[src/rtl/add_result_buffer.sv]
// rtl/add_result_buffer.sv - 2-entry skid buffer for adder results with sticky overflow and result count
// Optional feature macro: RESULT_SAT_EN (saturate stored sum on overflow)
module add_result_buffer #(
    parameter int WIDTH = 32,
    parameter int CNT_W = 16
) (
    input  logic             clk_i,
    input  logic             rst_i,
    input  logic             valid_i,
    output logic             ready_o,
    input  logic [WIDTH-1:0] sum_i,
    input  logic             carry_i,
    input  logic             overflow_i,
    output logic             valid_o,
    input  logic             ready_i,
    output logic [WIDTH-1:0] sum_o,
    output logic             carry_o,
    output logic             overflow_o,
    input  logic             clear_i,
    output logic             sticky_ovf_o,
    output logic [CNT_W-1:0] result_count_o
);

    localparam int PW = WIDTH + 2;

    typedef enum logic [1:0] {
        S_EMPTY = 2'd0,
        S_ONE   = 2'd1,
        S_FULL  = 2'd2
    } state_t;

    state_t           r_state;
    state_t           w_state_nxt;
    logic [PW-1:0]    r_head;
    logic [PW-1:0]    r_tail;
    logic [PW-1:0]    w_in;
    logic [WIDTH-1:0] w_sum_store;
    logic             w_push;
    logic             w_pop;
    logic [CNT_W-1:0] r_count;
    logic             r_sticky;

`ifdef RESULT_SAT_EN
    // Clamp an overflowed sum to the extreme of the sign it should have had
    always_comb begin
        w_sum_store = sum_i;
        if (overflow_i) begin
            w_sum_store = sum_i[WIDTH-1] ? {1'b0, {(WIDTH-1){1'b1}}}
                                         : {1'b1, {(WIDTH-1){1'b0}}};
        end
    end
`else
    assign w_sum_store = sum_i;
`endif

    // Entry layout: {sum, carry, overflow}
    assign w_in   = {w_sum_store, carry_i, overflow_i};
    assign w_push = valid_i & ready_o;
    assign w_pop  = valid_o & ready_i;

    // Occupancy state register
    always_ff @(posedge clk_i) begin
        if (rst_i) r_state <= S_EMPTY;
        else       r_state <= w_state_nxt;
    end

    // Occupancy next-state decode
    always_comb begin
        w_state_nxt = r_state;
        case (r_state)
            S_EMPTY: if (w_push) w_state_nxt = S_ONE;
            S_ONE: begin
                if (w_push && !w_pop)      w_state_nxt = S_FULL;
                else if (!w_push && w_pop) w_state_nxt = S_EMPTY;
            end
            S_FULL:  if (w_pop) w_state_nxt = S_ONE;
            default: w_state_nxt = S_EMPTY;
        endcase
    end

    // Handshake outputs decoded only from the state register
    always_comb begin
        ready_o = 1'b1;
        valid_o = 1'b0;
        case (r_state)
            S_EMPTY: begin ready_o = 1'b1; valid_o = 1'b0; end
            S_ONE:   begin ready_o = 1'b1; valid_o = 1'b1; end
            S_FULL:  begin ready_o = 1'b0; valid_o = 1'b1; end
            default: begin ready_o = 1'b1; valid_o = 1'b0; end
        endcase
    end

    // Entry storage; head is the output register and keeps its value when drained
    always_ff @(posedge clk_i) begin
        if (rst_i) begin
            r_head <= '0;
            r_tail <= '0;
        end else begin
            case (r_state)
                S_EMPTY: if (w_push) r_head <= w_in;
                S_ONE: begin
                    if (w_push && w_pop) r_head <= w_in;
                    else if (w_push)     r_tail <= w_in;
                end
                S_FULL:  if (w_pop) r_head <= r_tail;
                default: ;
            endcase
        end
    end

    // Status: push takes priority over a simultaneous clear
    always_ff @(posedge clk_i) begin
        if (rst_i) begin
            r_count  <= '0;
            r_sticky <= 1'b0;
        end else if (w_push) begin
            r_count  <= clear_i ? {{(CNT_W-1){1'b0}}, 1'b1} : r_count + {{(CNT_W-1){1'b0}}, 1'b1};
            r_sticky <= clear_i ? overflow_i : (r_sticky | overflow_i);
        end else if (clear_i) begin
            r_count  <= '0;
            r_sticky <= 1'b0;
        end
    end

    assign sum_o          = r_head[PW-1:2];
    assign carry_o        = r_head[1];
    assign overflow_o     = r_head[0];
    assign sticky_ovf_o   = r_sticky;
    assign result_count_o = r_count;

endmodule

[config.mk]
export PLATFORM = asap7
export DESIGN_NAME = add_result_buffer
export DESIGN_NICKNAME = d
export VERILOG_FILES = /design/src/rtl/add_result_buffer.sv
export SDC_FILE = /design/constraint.sdc
export NUM_CORES = 1
export LEC_CHECK = 0
export BUFFER_PORTS_ARGS = -buffer_cell BUFx4_ASAP7_75t_R
export CAP_MARGIN = 20
export CORE_MARGIN = 1
export CORE_UTILIZATION = 40
export CORNER = BC
export CTS_CLUSTER_SIZE = 14
export DETAILED_ROUTE_END_ITERATION = 10
export GPL_TIMING_DRIVEN = 0
export HOLD_SLACK_MARGIN = 3.0
export PLACE_DENSITY = 0.67
export SYNTH_ARGS = -nofsm -noshare
export SYNTH_HDL_FRONTEND = slang
export SYNTH_SLANG_ARGS = --single-unit
[constraint.sdc]
# times in ps, capacitances in fF
create_clock -name clk_i -period 240 [get_ports clk_i]
set_input_delay 12 -clock clk_i [delete_from_list [all_inputs] [get_ports clk_i]]
set_output_delay 12 -clock clk_i [all_outputs]
set_load 2 [all_outputs]
[asap7_excerpts/config.mk]
# Excerpt of asap7/config.mk
# A value set with ?= is a default, which the design's own settings replace.
export DONT_USE_CELLS          = *x1p*_ASAP7* *xp*_ASAP7*
export DONT_USE_CELLS          += SDF* ICG*
export PLACE_DENSITY ?= 0.60
export MIN_ROUTING_LAYER       ?= M2
export MIN_CLK_ROUTING_LAYER   ?= M4
export MAX_ROUTING_LAYER       ?= M7
[asap7_excerpts/tech.lef]
# Excerpt of asap7/lef/asap7_tech_1x_201209.lef
LAYER M1
  TYPE ROUTING ;
  DIRECTION VERTICAL ;
  PITCH 0.036 ;
  WIDTH 0.018 ;
END M1
LAYER M2
  TYPE ROUTING ;
  DIRECTION HORIZONTAL ;
  WIDTH 0.018 ;
  PITCH 0.045 0.036 ;
END M2
LAYER M3
  TYPE ROUTING ;
  DIRECTION VERTICAL ;
  PITCH 0.036 ;
  WIDTH 0.018 ;
END M3
LAYER M4
  TYPE ROUTING ;
  DIRECTION HORIZONTAL ;
  PITCH 0.048 ;
  WIDTH 0.024 ;
END M4
LAYER M5
  TYPE ROUTING ;
  DIRECTION VERTICAL ;
  PITCH 0.048 ;
  WIDTH 0.024 ;
END M5
LAYER M6
  TYPE ROUTING ;
  DIRECTION HORIZONTAL ;
  PITCH 0.064 ;
  WIDTH 0.032 ;
END M6
LAYER M7
  TYPE ROUTING ;
  DIRECTION VERTICAL ;
  PITCH 0.064 ;
  WIDTH 0.032 ;
  TYPE ROUTING ;
  DIRECTION VERTICAL ;
END M7
# Excerpt of asap7/lef/asap7sc7p5t_28_R_1x_220121a.lef
SITE asap7sc7p5t
  CLASS CORE ;
  SIZE 0.054 BY 0.270 ;
END asap7sc7p5t
[asap7_excerpts/setRC.tcl]
# Excerpt of asap7/setRC.tcl
# Resistance in kohm and capacitance in fF, per um of wire. Final timing uses extracted values instead.
set_layer_rc -layer M2 -resistance 4.62311E-02 -capacitance 1.84542E-01
set_layer_rc -layer M3 -resistance 3.63251E-02 -capacitance 1.53955E-01
set_layer_rc -layer M4 -resistance 2.03083E-02 -capacitance 1.89434E-01
set_layer_rc -layer M5 -resistance 1.93005E-02 -capacitance 1.71593E-01
set_layer_rc -layer M6 -resistance 1.18619E-02 -capacitance 1.76146E-01
set_layer_rc -layer M7 -resistance 1.25311E-02 -capacitance 1.47030E-01
set_wire_rc -signal -resistance 3.23151E-02 -capacitance 1.73323E-01
set_wire_rc -clock -resistance 5.13971E-02 -capacitance 1.44549E-01
[asap7_excerpts/cells.lib]
/* An excerpt, not the whole library; the values are those that the flow read. Cells: for some kinds
   of gate, the type with the most instances after synthesis of the first run. It also covers part
   of the worst setup path after synthesis of the first run. Some of that path's arcs have their
   delay table, in full. Units and nominal conditions, the same in each file, are given once.
   Everything else is left out. */
/* asap7/lib/NLDM/asap7sc7p5t_INVBUF_RVT_FF_nldm_220122.lib.gz */
library (asap7sc7p5t_INVBUF_RVT_FF_nldm_211120) {
  delay_model : table_lookup;
  capacitive_load_unit (1,ff);
  leakage_power_unit : "1pW";
  time_unit : "1ps";
  voltage_unit : "1V";
  input_threshold_pct_fall : 50;
  input_threshold_pct_rise : 50;
  nom_temperature : 0;
  nom_voltage : 0.77;
  output_threshold_pct_fall : 50;
  output_threshold_pct_rise : 50;
  slew_lower_threshold_pct_fall : 10;
  slew_lower_threshold_pct_rise : 10;
  slew_upper_threshold_pct_fall : 90;
  slew_upper_threshold_pct_rise : 90;
  operating_conditions (PVT_0P77V_0C) {
    process : 1;
    temperature : 0;
    voltage : 0.77;
  }
  cell (INVx1_ASAP7_75t_R) {
    area : 0.04374;
    leakage_power () {
      value : 32.6162;
    }
    pin (Y) {
      direction : output;
      function : "!A";
    }
    pin (A) {
      direction : input;
      capacitance : 0.683716;
    }
  }
}
/* asap7/lib/NLDM/asap7sc7p5t_OA_RVT_FF_nldm_211120.lib.gz */
library (asap7sc7p5t_OA_RVT_FF_nldm_211120) {
  lu_table_template (delay_template_7x7_x1) {
    variable_1 : input_net_transition;
    variable_2 : total_output_net_capacitance;
  }
  cell (OA211x2_ASAP7_75t_R) {
    area : 0.11664;
    leakage_power () {
      value : 109.87;
    }
    pin (Y) {
      direction : output;
      function : "(A1 * B * C) + (A2 * B * C)";
    }
    pin (A1) {
      direction : input;
      capacitance : 0.541166;
    }
    pin (A2) {
      direction : input;
      capacitance : 0.570419;
    }
    pin (B) {
      direction : input;
      capacitance : 0.437017;
    }
    pin (C) {
      direction : input;
      capacitance : 0.447261;
    }
  }
  cell (OAI21x1_ASAP7_75t_R) {
    area : 0.11664;
    pin (Y) {
      direction : output;
      function : "(!A1 * !A2) + (!B)";
      timing () {
        related_pin : "A2";
        timing_sense : negative_unate;
        timing_type : combinational;
        cell_rise (delay_template_7x7_x1) {
          index_1 ("5, 10, 20, 40, 80, 160, 320");
          index_2 ("0.72, 1.44, 2.88, 5.76, 11.52, 23.04, 46.08");
          values ( \
            "7.62249, 9.5004, 13.1941, 20.5259, 35.1274, 64.3086, 122.646", \
            "8.79694, 10.7015, 14.4116, 21.754, 36.3768, 65.5727, 123.861", \
            "10.6223, 12.7978, 16.8088, 24.1873, 38.8103, 68.0325, 126.366", \
            "13.2696, 15.9262, 20.5735, 28.794, 43.4584, 72.717, 131.206", \
            "17.2274, 20.5181, 26.2519, 36.0986, 52.9224, 82.4706, 140.835", \
            "23.354, 27.4966, 34.5892, 46.7621, 66.4664, 100.974, 160.968", \
            "32.9131, 38.2257, 47.4283, 62.7154, 87.3468, 128.026, 197.173" \
          );
        }
      }
    }
    pin (A1) {
      direction : input;
      capacitance : 1.23921;
    }
    pin (A2) {
      direction : input;
      capacitance : 1.07892;
    }
    pin (B) {
      direction : input;
      capacitance : 1.37889;
    }
  }
}
/* asap7/lib/NLDM/asap7sc7p5t_SIMPLE_RVT_FF_nldm_211120.lib.gz */
library (asap7sc7p5t_SIMPLE_RVT_FF_nldm_250407) {
  lu_table_template (delay_template_7x7) {
    variable_1 : input_net_transition;
    variable_2 : total_output_net_capacitance;
  }
  cell (NAND2x1_ASAP7_75t_R) {
    area : 0.08748;
    cell_leakage_power : 73.0228;
    leakage_power () {
      value : 73.0228;
    }
    pin (Y) {
      direction : output;
      function : "(!A) + (!B)";
    }
    pin (A) {
      direction : input;
      capacitance : 1.07898;
    }
    pin (B) {
      direction : input;
      capacitance : 1.08055;
    }
  }
  cell (NOR2x1_ASAP7_75t_R) {
    area : 0.08748;
    cell_leakage_power : 45.8729;
    leakage_power () {
      value : 45.8729;
    }
    pin (Y) {
      direction : output;
      function : "(!A * !B)";
    }
    pin (A) {
      direction : input;
      capacitance : 1.08944;
    }
    pin (B) {
      direction : input;
      capacitance : 1.10419;
    }
  }
  cell (OR5x1_ASAP7_75t_R) {
    area : 0.11664;
    pin (Y) {
      direction : output;
      function : "(A) + (B) + (C) + (D) + (E)";
      timing () {
        related_pin : "C";
        timing_sense : positive_unate;
        timing_type : combinational;
        cell_fall (delay_template_7x7) {
          index_1 ("5, 10, 20, 40, 80, 160, 320");
          index_2 ("0.72, 1.44, 2.88, 5.76, 11.52, 23.04, 46.08");
          values ( \
            "29.7342, 32.9143, 38.0693, 46.563, 61.2939, 88.5743, 141.993", \
            "30.6795, 33.8577, 39.0094, 47.5047, 62.2355, 89.54, 142.947", \
            "32.4741, 35.6496, 40.7989, 49.2955, 64.0319, 91.3211, 144.733", \
            "35.7405, 38.9704, 44.1566, 52.6885, 67.4474, 94.7496, 148.139", \
            "40.6715, 43.9765, 49.3429, 58.0988, 73.124, 100.549, 154.001", \
            "48.8954, 52.3934, 57.9426, 66.8773, 82.0493, 109.69, 163.447", \
            "62.9215, 66.7393, 72.7266, 82.1166, 97.534, 125.382, 179.063" \
          );
        }
      }
    }
    pin (A) {
      direction : input;
      capacitance : 0.56734;
    }
    pin (B) {
      direction : input;
      capacitance : 0.522478;
    }
    pin (C) {
      direction : input;
      capacitance : 0.520474;
    }
    pin (D) {
      direction : input;
      capacitance : 0.52088;
    }
    pin (E) {
      direction : input;
      capacitance : 0.561649;
    }
  }
}
/* asap7/lib/NLDM/asap7sc7p5t_SEQ_RVT_FF_nldm_220123.lib */
library (asap7sc7p5t_SEQ_RVT_FF_nldm_220123) {
  cell (DFFHQNx1_ASAP7_75t_R) {
    area : 0.2916;
    leakage_power () {
      value : 150.698;
    }
    pin (QN) {
      direction : output;
      function : "IQN";
    }
    pin (CLK) {
      direction : input;
      capacitance : 0.52201;
    }
    pin (D) {
      direction : input;
      capacitance : 0.62135;
    }
    ff (IQN,IQNN) {
      clocked_on : "CLK";
      next_state : "!D";
    }
  }
}
The excerpt's cells in the synthesized netlist of the first run
instances and area
  cell type         number  area (µm²)
  DFFHQNx1          87      25.369
  NAND2x1           72      6.299
  OA211x2           68      7.932
  INVx1             56      2.449
  NOR2x1            36      3.149
  OAI21x1           6       0.700
  OR5x1             3       0.350
  other types (20)  116     11.168
  all cells         444     57.416

Cell delays on the worst setup path before layout of the first run
OpenSTA, ideal clock, no wires.

start of the path
  path type = register -> register
  launch clock arrival = 0.0 ps

arcs
  cell type  arc        transitions   slew at the input (ps)  load capacitance (fF)  cell delay (ps)  arrival at the output (ps)
  DFFHQNx1   CLK to QN  rise to fall  0.0                     3.87                   43.1             43.1
  OR3x1      A to Y     fall to fall  29.4                    0.94                   25.0             68.0
  AO211x2    C to Y     fall to fall  10.1                    6.71                   25.3             93.4
  OR5x1      C to Y     fall to fall  20.5                    4.03                   44.3             137.6
  OAI21x1    A2 to Y    fall to rise  28.1                    0.61                   11.3             149.0
  AND3x2     B to Y     rise to rise  13.7                    0.62                   20.5             169.5

at the end point
  arrival time = 169.5 ps
  required time = 224.8 ps
  setup slack = 55.3 ps

==> results of run 1 <==
-- final cells by class --
class                      instances  area share, %
sequential                        87           33.2
clock buffer                      15           2.04
inverter                          56           3.21
timing repair buffer             167           19.4
tap                               88           3.36
buffer                            33           3.28
multi-input combinational        268           35.5
-- power breakdown --
part	switching, uW	internal (uW)
Combinational	99.1	142
Clock	178	149
Sequential	22.7	585
Total	300	876
-- routing by layer --
layer  vias to the layer above  global-route usage (%)  part of all wire [%]
M7                           -                       0                     0
M6                           0                       0                     0
M5                           0                    3.24                   4.0
M4                          65                    2.43                   6.7
M3                         209                    14.9                    48
M2                        2338                    16.8                    41
M1                        1828                       -                     -
-- kinds of logic after synthesis --
family / count (synthesis)
buf+inv: 89
simple gates: 145
flops: 87
compound gates: 117
xor+xnor: 6
-- cells in the final DEF (no fill, tap or decap) --
master                  n
BUFx2_ASAP7_75t_R     108
AO22x2_ASAP7_75t_R      1
AO21x1_ASAP7_75t_R      3
XNOR2x1_ASAP7_75t_R     2
BUFx12_ASAP7_75t_R      1
AND2x2_ASAP7_75t_R      9
AOI21x1_ASAP7_75t_R     1
AO22x1_ASAP7_75t_R      1
BUFx4_ASAP7_75t_R     100
OAI21x1_ASAP7_75t_R     6
OR4x2_ASAP7_75t_R       1
AND3x1_ASAP7_75t_R      9
OR4x1_ASAP7_75t_R       5
AND3x2_ASAP7_75t_R      1
OR5x1_ASAP7_75t_R       3
NAND2x1_ASAP7_75t_R    72
BUFx3_ASAP7_75t_R       4
AO32x1_ASAP7_75t_R      1
OA21x2_ASAP7_75t_R     35
NOR2x1_ASAP7_75t_R     36
OR3x1_ASAP7_75t_R       8
DFFHQNx1_ASAP7_75t_R   87
XOR2x2_ASAP7_75t_R      1
OR2x2_ASAP7_75t_R       1
BUFx4f_ASAP7_75t_R      2
XNOR2x2_ASAP7_75t_R     3
OA211x2_ASAP7_75t_R    68
AO211x2_ASAP7_75t_R     1
INVx1_ASAP7_75t_R      56
-- state kept, by name (all words and copies together) (netlist names) --
signal / flops
sticky_ovf_o: 1
result_count_o: 16
r_tail: 34
r_head: 34
r_state: 2
-- worst register-to-register path, stage delays in order, from the launching register on --
cell	delay, ps
DFFHQNx1_ASAP7_75t_R	46
AND2x2_ASAP7_75t_R	22
AO21x1_ASAP7_75t_R	17
AO22x2_ASAP7_75t_R	24
BUFx2_ASAP7_75t_R	24
BUFx3_ASAP7_75t_R	26
NOR2x1_ASAP7_75t_R	15
OA21x2_ASAP7_75t_R	17
-- through the flow --
| stage | util (%) | total power, uW |
|---|---|---|
| 2_1_floorplan | - | 766 |
| 3_3_place_gp | 48.9 | 842 |
| 3_5_place_dp | 48.9 | 843 |
| 4_1_cts | 53.9 | 1180 |
| 5_1_grt | 53.9 | 1210 |
| 6_report | 53.9 | 1180 |
-- path summary, 6_finish.rpt --
| kind | from | endpoint | slack [ps] | depth (start not counted) |
|---|---|---|---|---|
| max | r_state[1]$_SDFFE_PP0P_ | r_head[25]$_SDFFE_PP0P_ | 42 | 7 |
| min | rst_i | result_count_o[5]$_SDFFE_PP0P_ | 7 | 4 |
| max reg2reg | r_state[1]$_SDFFE_PP0P_ | r_head[25]$_SDFFE_PP0P_ | 42 | 7 |
| min reg2reg | result_count_o[2]$_SDFFE_PP0P_ | result_count_o[2]$_SDFFE_PP0P_ | 48 | 2 |
==> flow_metrics.py, run 1 <==
metrics = {
    "status": {
        "run_status": "finished clean",
    },
    "critical_path": {
        "crit_path_max_fanout": 10,
        "cp.required_ps": 281,
        "critPathCaptureType": "register",
        "timing.critical_path.slowest_stage_cell": "DFFHQNx1_ASAP7_75t_R",
        "timing.critical_path.from_type": "register",
        "worstPathBufferInverterCount": 2,
        "critical_path_class": "reg2reg",
        "path_delay_family": "compound AO/OA/AOI/OAI gates",
        "worstPathCellList": "AND2x2 > AO21x1 > AO22x2 > BUFx2 > BUFx3 > NOR2x1 > OA21x2",
        "arrival_ps": 239,
        "max_stage_delay_ps": 46,
    },
    "routing": {
        "post_drt_wl_per_cell_um": 1.70,
        "wire_length_on_m4_um": 81,
        "detailedRoute.firstPassIterationCount": 2,
        "initialDrtViolationCount": 66,
        "m3_length_um": 579,
        "detailroute.via_count": 4440,
        "totalWireLength_um": 1210,
        "route.layer.m2.wl_um": 502,
        "drc": 0,
        "vias_per_cell": 6.22,
        "antenna_violating_nets_post_route": 0,
    },
    "place": {
        "routabilityCongestion": 0.511,
        "placed_cells": 623,
        "dp.final_hpwl_um": 835,
        "placement.cell_area_um2": 69.3,
        "placement.setup.worst_slack_ps": 41.1,
        "place.port_buffers": 91,
    },
    "yosys": {
        "share_of_async_settable_or_async_resettable_flops_after_synthesis_pct": 0,
        "synth.cells.most_frequent": "DFFHQNx1_ASAP7_75t_R (87), NAND2x1_ASAP7_75t_R (72), OA211x2_ASAP7_75t_R (68)",
        "post_synth_xor_area_fraction_pct": 1.73,
        "syn_nets": 483,
        "synthSimpleGateAreaFrac_pct": 22.4,
        "combinational_family_with_the_most_area_after_synthesis": "compound AO/OA/AOI/OAI gates",
        "post_synth_inst_count": 444,
        "yosys_warnings": 1,
        "yosys_most_used_dff": "DFFHQNx1_ASAP7_75t_R",
        "synth_area_leaders": "DFFHQNx1_ASAP7_75t_R (44%), OA211x2_ASAP7_75t_R (14%), NAND2x1_ASAP7_75t_R (11%)",
        "ys_seq_area_share_pct": 44.2,
        "post-synth-top-count-cell": "DFFHQNx1_ASAP7_75t_R",
        "synth_compound_gate_area_share_pct": 23.0,
        "synth_seq_cells": 87,
        "synthesized_area_per_cell_um2": 0.129,
        "post_synth_instance_area_um2": 57.4,
        "synth_adder_area_share_pct": 0,
        "synthDominantAreaCellType": "DFFHQNx1_ASAP7_75t_R",
        "ys_types": 27,
        "synthDominantCellAreaShare_pct": 44.2,
    },
    "cells_and_area": {
        "antenna_diode_count": 0,
        "syn_to_final_growth_pct": 33.0,
        "postLayoutCellArea_um2": 76.4,
        "layout-drive-gt1-share_pct": 53.7,
        "layout.cells.non_filler": 714,
        "design.final.nets": 661,
        "seqCellArea_um2": 25.4,
        "fillerInstances": 785,
        "multiInputGateArea_um2": 27.1,
    },
    "power_and_ir_drop": {
        "power-per-cell-area_mw_per_mm2": 15400,
        "leakagePower_uw": 0.0487,
        "vdd.ir_drop.worst_uv": 4990,
    },
    "clock_network": {
        "clk_path_buf_depth": 2,
        "cts-resized-gates": 0,
        "insertion_delay_ps": 48,
        "cts_made_buffers": 9,
        "clkSinkCount": 87,
        "clkSlewWorstSetupHoldPaths_ps": 18,
        "cts.repair_timing.setup_buffer_count": 0,
        "cts_tree": "done",
        "htree_levels": 3,
        "post_cts_hold_buffer_count": 76,
        "cts_root_buffer": "BUFx4_ASAP7_75t_R",
    },
    "floorplanning": {
        "io_pins": 92,
        "dieArea_um2": 195,
        "coreArea_um2": 142,
        "fp-row-count": 44,
        "start_util_pct": 40.5,
        "die_width_um": 14.0,
        "die-height_um": 14.0,
    },
    "worst_hold_path": {
        "hold_class": "in2reg",
    },
    "grt": {
        "grt_first_pass_wirelength_um": 1940,
        "first_global_vias": 4384,
        "grt_start_max_net_pins": 13,
        "grt_overflow": 0,
        "groute.usage.overall_pct": 7.66,
    },
    "sta": {
        "timing.max_slew.rel_slack_pct": 86.0,
        "finalCriticalPeriod_ps": 198,
        "timing_worst_slew_pin_value_ps": 44.9,
        "hold_slack_ps": 7.08,
        "period_share_pct": 82.6,
        "slew_viol_final": 0,
        "final_number_of_hold_violating_endpoints": 0,
        "final_critical_path_setup_slack_ps": 41.9,
        "finalSetupViolCount": 0,
        "fin_worst_skew_ps": 2.74,
        "timing.setup.tns_ps": 0,
        "max_freq_ghz": 5.05,
        "grt_setup_unrepaired": "no",
    },
    "flow_run": {
        "maxCapViolCount": 0,
    },
}
Power figures use the tool's default switching activity.
==> run 2: changes to the inputs <==
Settings changed: PLACE_DENSITY 0.67 to 0.69.
Clock period 240 ps to 160 ps, I/O delays scaled along.
==> run 2 against run 1 <==
- the run now ends with setup timing unresolved
- core utilization rose by 4.5 points
- routed wire length increased by 4.0%
- final cell count grew 2.9%
- total power up 61%
- sequential cell count unchanged
- sequential power up 51%
- final area up 8.3%
- sequential share of layout area is 2.5 points lower
- critical path type unchanged
==> flow_metrics.py, run 2 (synthesis gave the netlist of run 1 again) <==
metrics = {
    "status": {
        "run_status": "finished, violations left",
        "failed_checks": "setup timing",
    },
    "routing": {
        "initialDrtViolationCount": 90,
        "post_drt_wl_per_cell_um": 1.71,
        "route.layer.m2.wl_um": 514,
        "totalWireLength_um": 1260,
        "detailroute.via_count": 4491,
        "top_layer_used": "M5",
        "m3_length_um": 589,
        "vias_per_cell": 6.11,
        "antenna_violating_nets_post_route": 0,
        "drc": 0,
        "wire_length_on_m4_um": 101,
        "detailedRoute.firstPassIterationCount": 4,
    },
    "floorplanning": {
        "coreArea_um2": 142,
        "die_width_um": 14.0,
        "dieArea_um2": 195,
        "die-height_um": 14.0,
        "fp-row-count": 44,
        "io_pins": 92,
        "start_util_pct": 40.5,
    },
    "clock_network": {
        "cts_made_buffers": 9,
        "clkSlewWorstSetupHoldPaths_ps": 19,
        "insertion_delay_ps": 48,
        "clkSinkCount": 87,
        "cts_tree": "done",
        "htree_levels": 3,
        "clk_path_buf_depth": 2,
        "cts_root_buffer": "BUFx4_ASAP7_75t_R",
    },
    "power_and_ir_drop": {
        "power-per-cell-area_mw_per_mm2": 22900,
        "vdd.ir_drop.worst_uv": 5460,
        "leakagePower_uw": 0.0576,
    },
    "critical_path": {
        "setup_slack_reg_to_reg_ps": -24,
        "path_delay_family": "compound AO/OA/AOI/OAI gates",
        "arrival_ps": 231,
        "timing.critical_path.from_type": "register",
        "critPathCaptureType": "register",
        "critical_path_class": "reg2reg",
        "timing.critical_path.slowest_stage_cell": "DFFHQNx1_ASAP7_75t_R",
        "crit_path_max_fanout": 10,
        "cp.required_ps": 207,
        "worstPathBufferInverterCount": 1,
        "max_stage_delay_ps": 46,
        "worstPathCellList": "AND2x2 > AO21x1 > AO22x2 > BUFx3 > OA211x2 > OA21x2",
    },
    "sta": {
        "grt_setup_unrepaired": "yes",
        "period_share_pct": 115,
        "fin_worst_skew_ps": 2.85,
        "final_number_of_hold_violating_endpoints": 0,
        "slew_viol_final": 0,
        "timing.setup.tns_ps": -1183,
        "timing_worst_slew_pin_value_ps": 42.8,
        "hold_slack_ps": 6.22,
        "finalCriticalPeriod_ps": 184,
        "final_critical_path_setup_slack_ps": -23.9,
        "max_freq_ghz": 5.44,
        "timing.max_slew.rel_slack_pct": 86.6,
        "finalSetupViolCount": 83,
    },
    "cells_and_area": {
        "design.final.nets": 681,
        "syn_to_final_growth_pct": 44.1,
        "commonest_non_fill_non_tap_cells_in_the_layout": "BUFx4_ASAP7_75t_R (100), BUFx2_ASAP7_75t_R (91), DFFHQNx1_ASAP7_75t_R (86)",
        "layout-drive-gt1-share_pct": 60.6,
        "postLayoutCellArea_um2": 82.7,
        "post-route-util_pct": 58.4,
        "layout.cells.non_filler": 735,
        "final_common_cell": "BUFx4_ASAP7_75t_R",
        "antenna_diode_count": 0,
    },
    "place": {
        "placed_cells": 623,
        "placement.cell_area_um2": 71.4,
        "dp.final_hpwl_um": 844,
        "place.port_buffers": 91,
        "routabilityCongestion": 0.540,
    },
    "grt": {
        "groute.usage.overall_pct": 8.04,
        "first_global_vias": 4447,
        "grt_overflow": 0,
        "grt_first_pass_wirelength_um": 2010,
        "grt_start_max_net_pins": 14,
    },
    "worst_hold_path": {
        "hold_class": "in2reg",
    },
    "flow_run": {
        "maxCapViolCount": 0,
    },
}
[run 2: worst min-delay path: cells and delay by family]
kind,cells,cell delay (ps)
AOI/OAI and AO/OA,1,16
buffers and inverters,3,42
[run 2: final timing paths]
kind | depth (start not counted) | startpoint | endpoint
worst max-delay path | 6 | r_state[1]$_SDFFE_PP0P_ | r_head[24]$_SDFFE_PP0P_
worst min-delay path | 4 | overflow_i | sticky_ovf_o$_SDFFE_PP0P_
worst max register to register | 6 | r_state[1]$_SDFFE_PP0P_ | r_head[24]$_SDFFE_PP0P_
worst min register to register | 2 | sticky_ovf_o$_SDFFE_PP0P_ | sticky_ovf_o$_SDFFE_PP0P_
[run 2: timing repair]
item,CTS,global route
setup endpoints to repair,85,84
setup buffers,8,5
hold endpoints to repair,76,0
cloned,2,7
gates resized for setup,6,40
hold buffers,76,0
pin swaps,11,40
[run 2: layer usage]
metal  GRT usage [%]  vias up
M5              3.56        0
M3              15.4      216
M4              2.61       60
M6                 0        0
M7                 0        -
M1                 -     1869
M2              17.7     2346
[run 2: metrics by stage]
step | setup slack, ps | power (uW)
floorplan | -24.7 | 1180
global placement | -33.2 | 1300
detailed placement | -36.5 | 1300
CTS | -22.2 | 1880
global route | -30.1 | 1940
finish | -23.9 | 1890
[run 2: where the power goes]
group	leakage (uW)	internal, uW	switching, uW
clock network	0.00149	274	278
logic	0.0419	254	168
registers	0.0142	877	41.0
[run 2: layout make-up]
type / instances / area (um2)
buffer: 32 / 4.05
tap: 88 / 2.57
clock inverter: 1 / 0.0729
fill: 730 / 59.0
clock buffer: 15 / 1.81
inverter: 56 / 2.46
timing repair buffer: 188 / 17.4
sequential: 87 / 25.4
multi-input combinational: 268 / 29.0
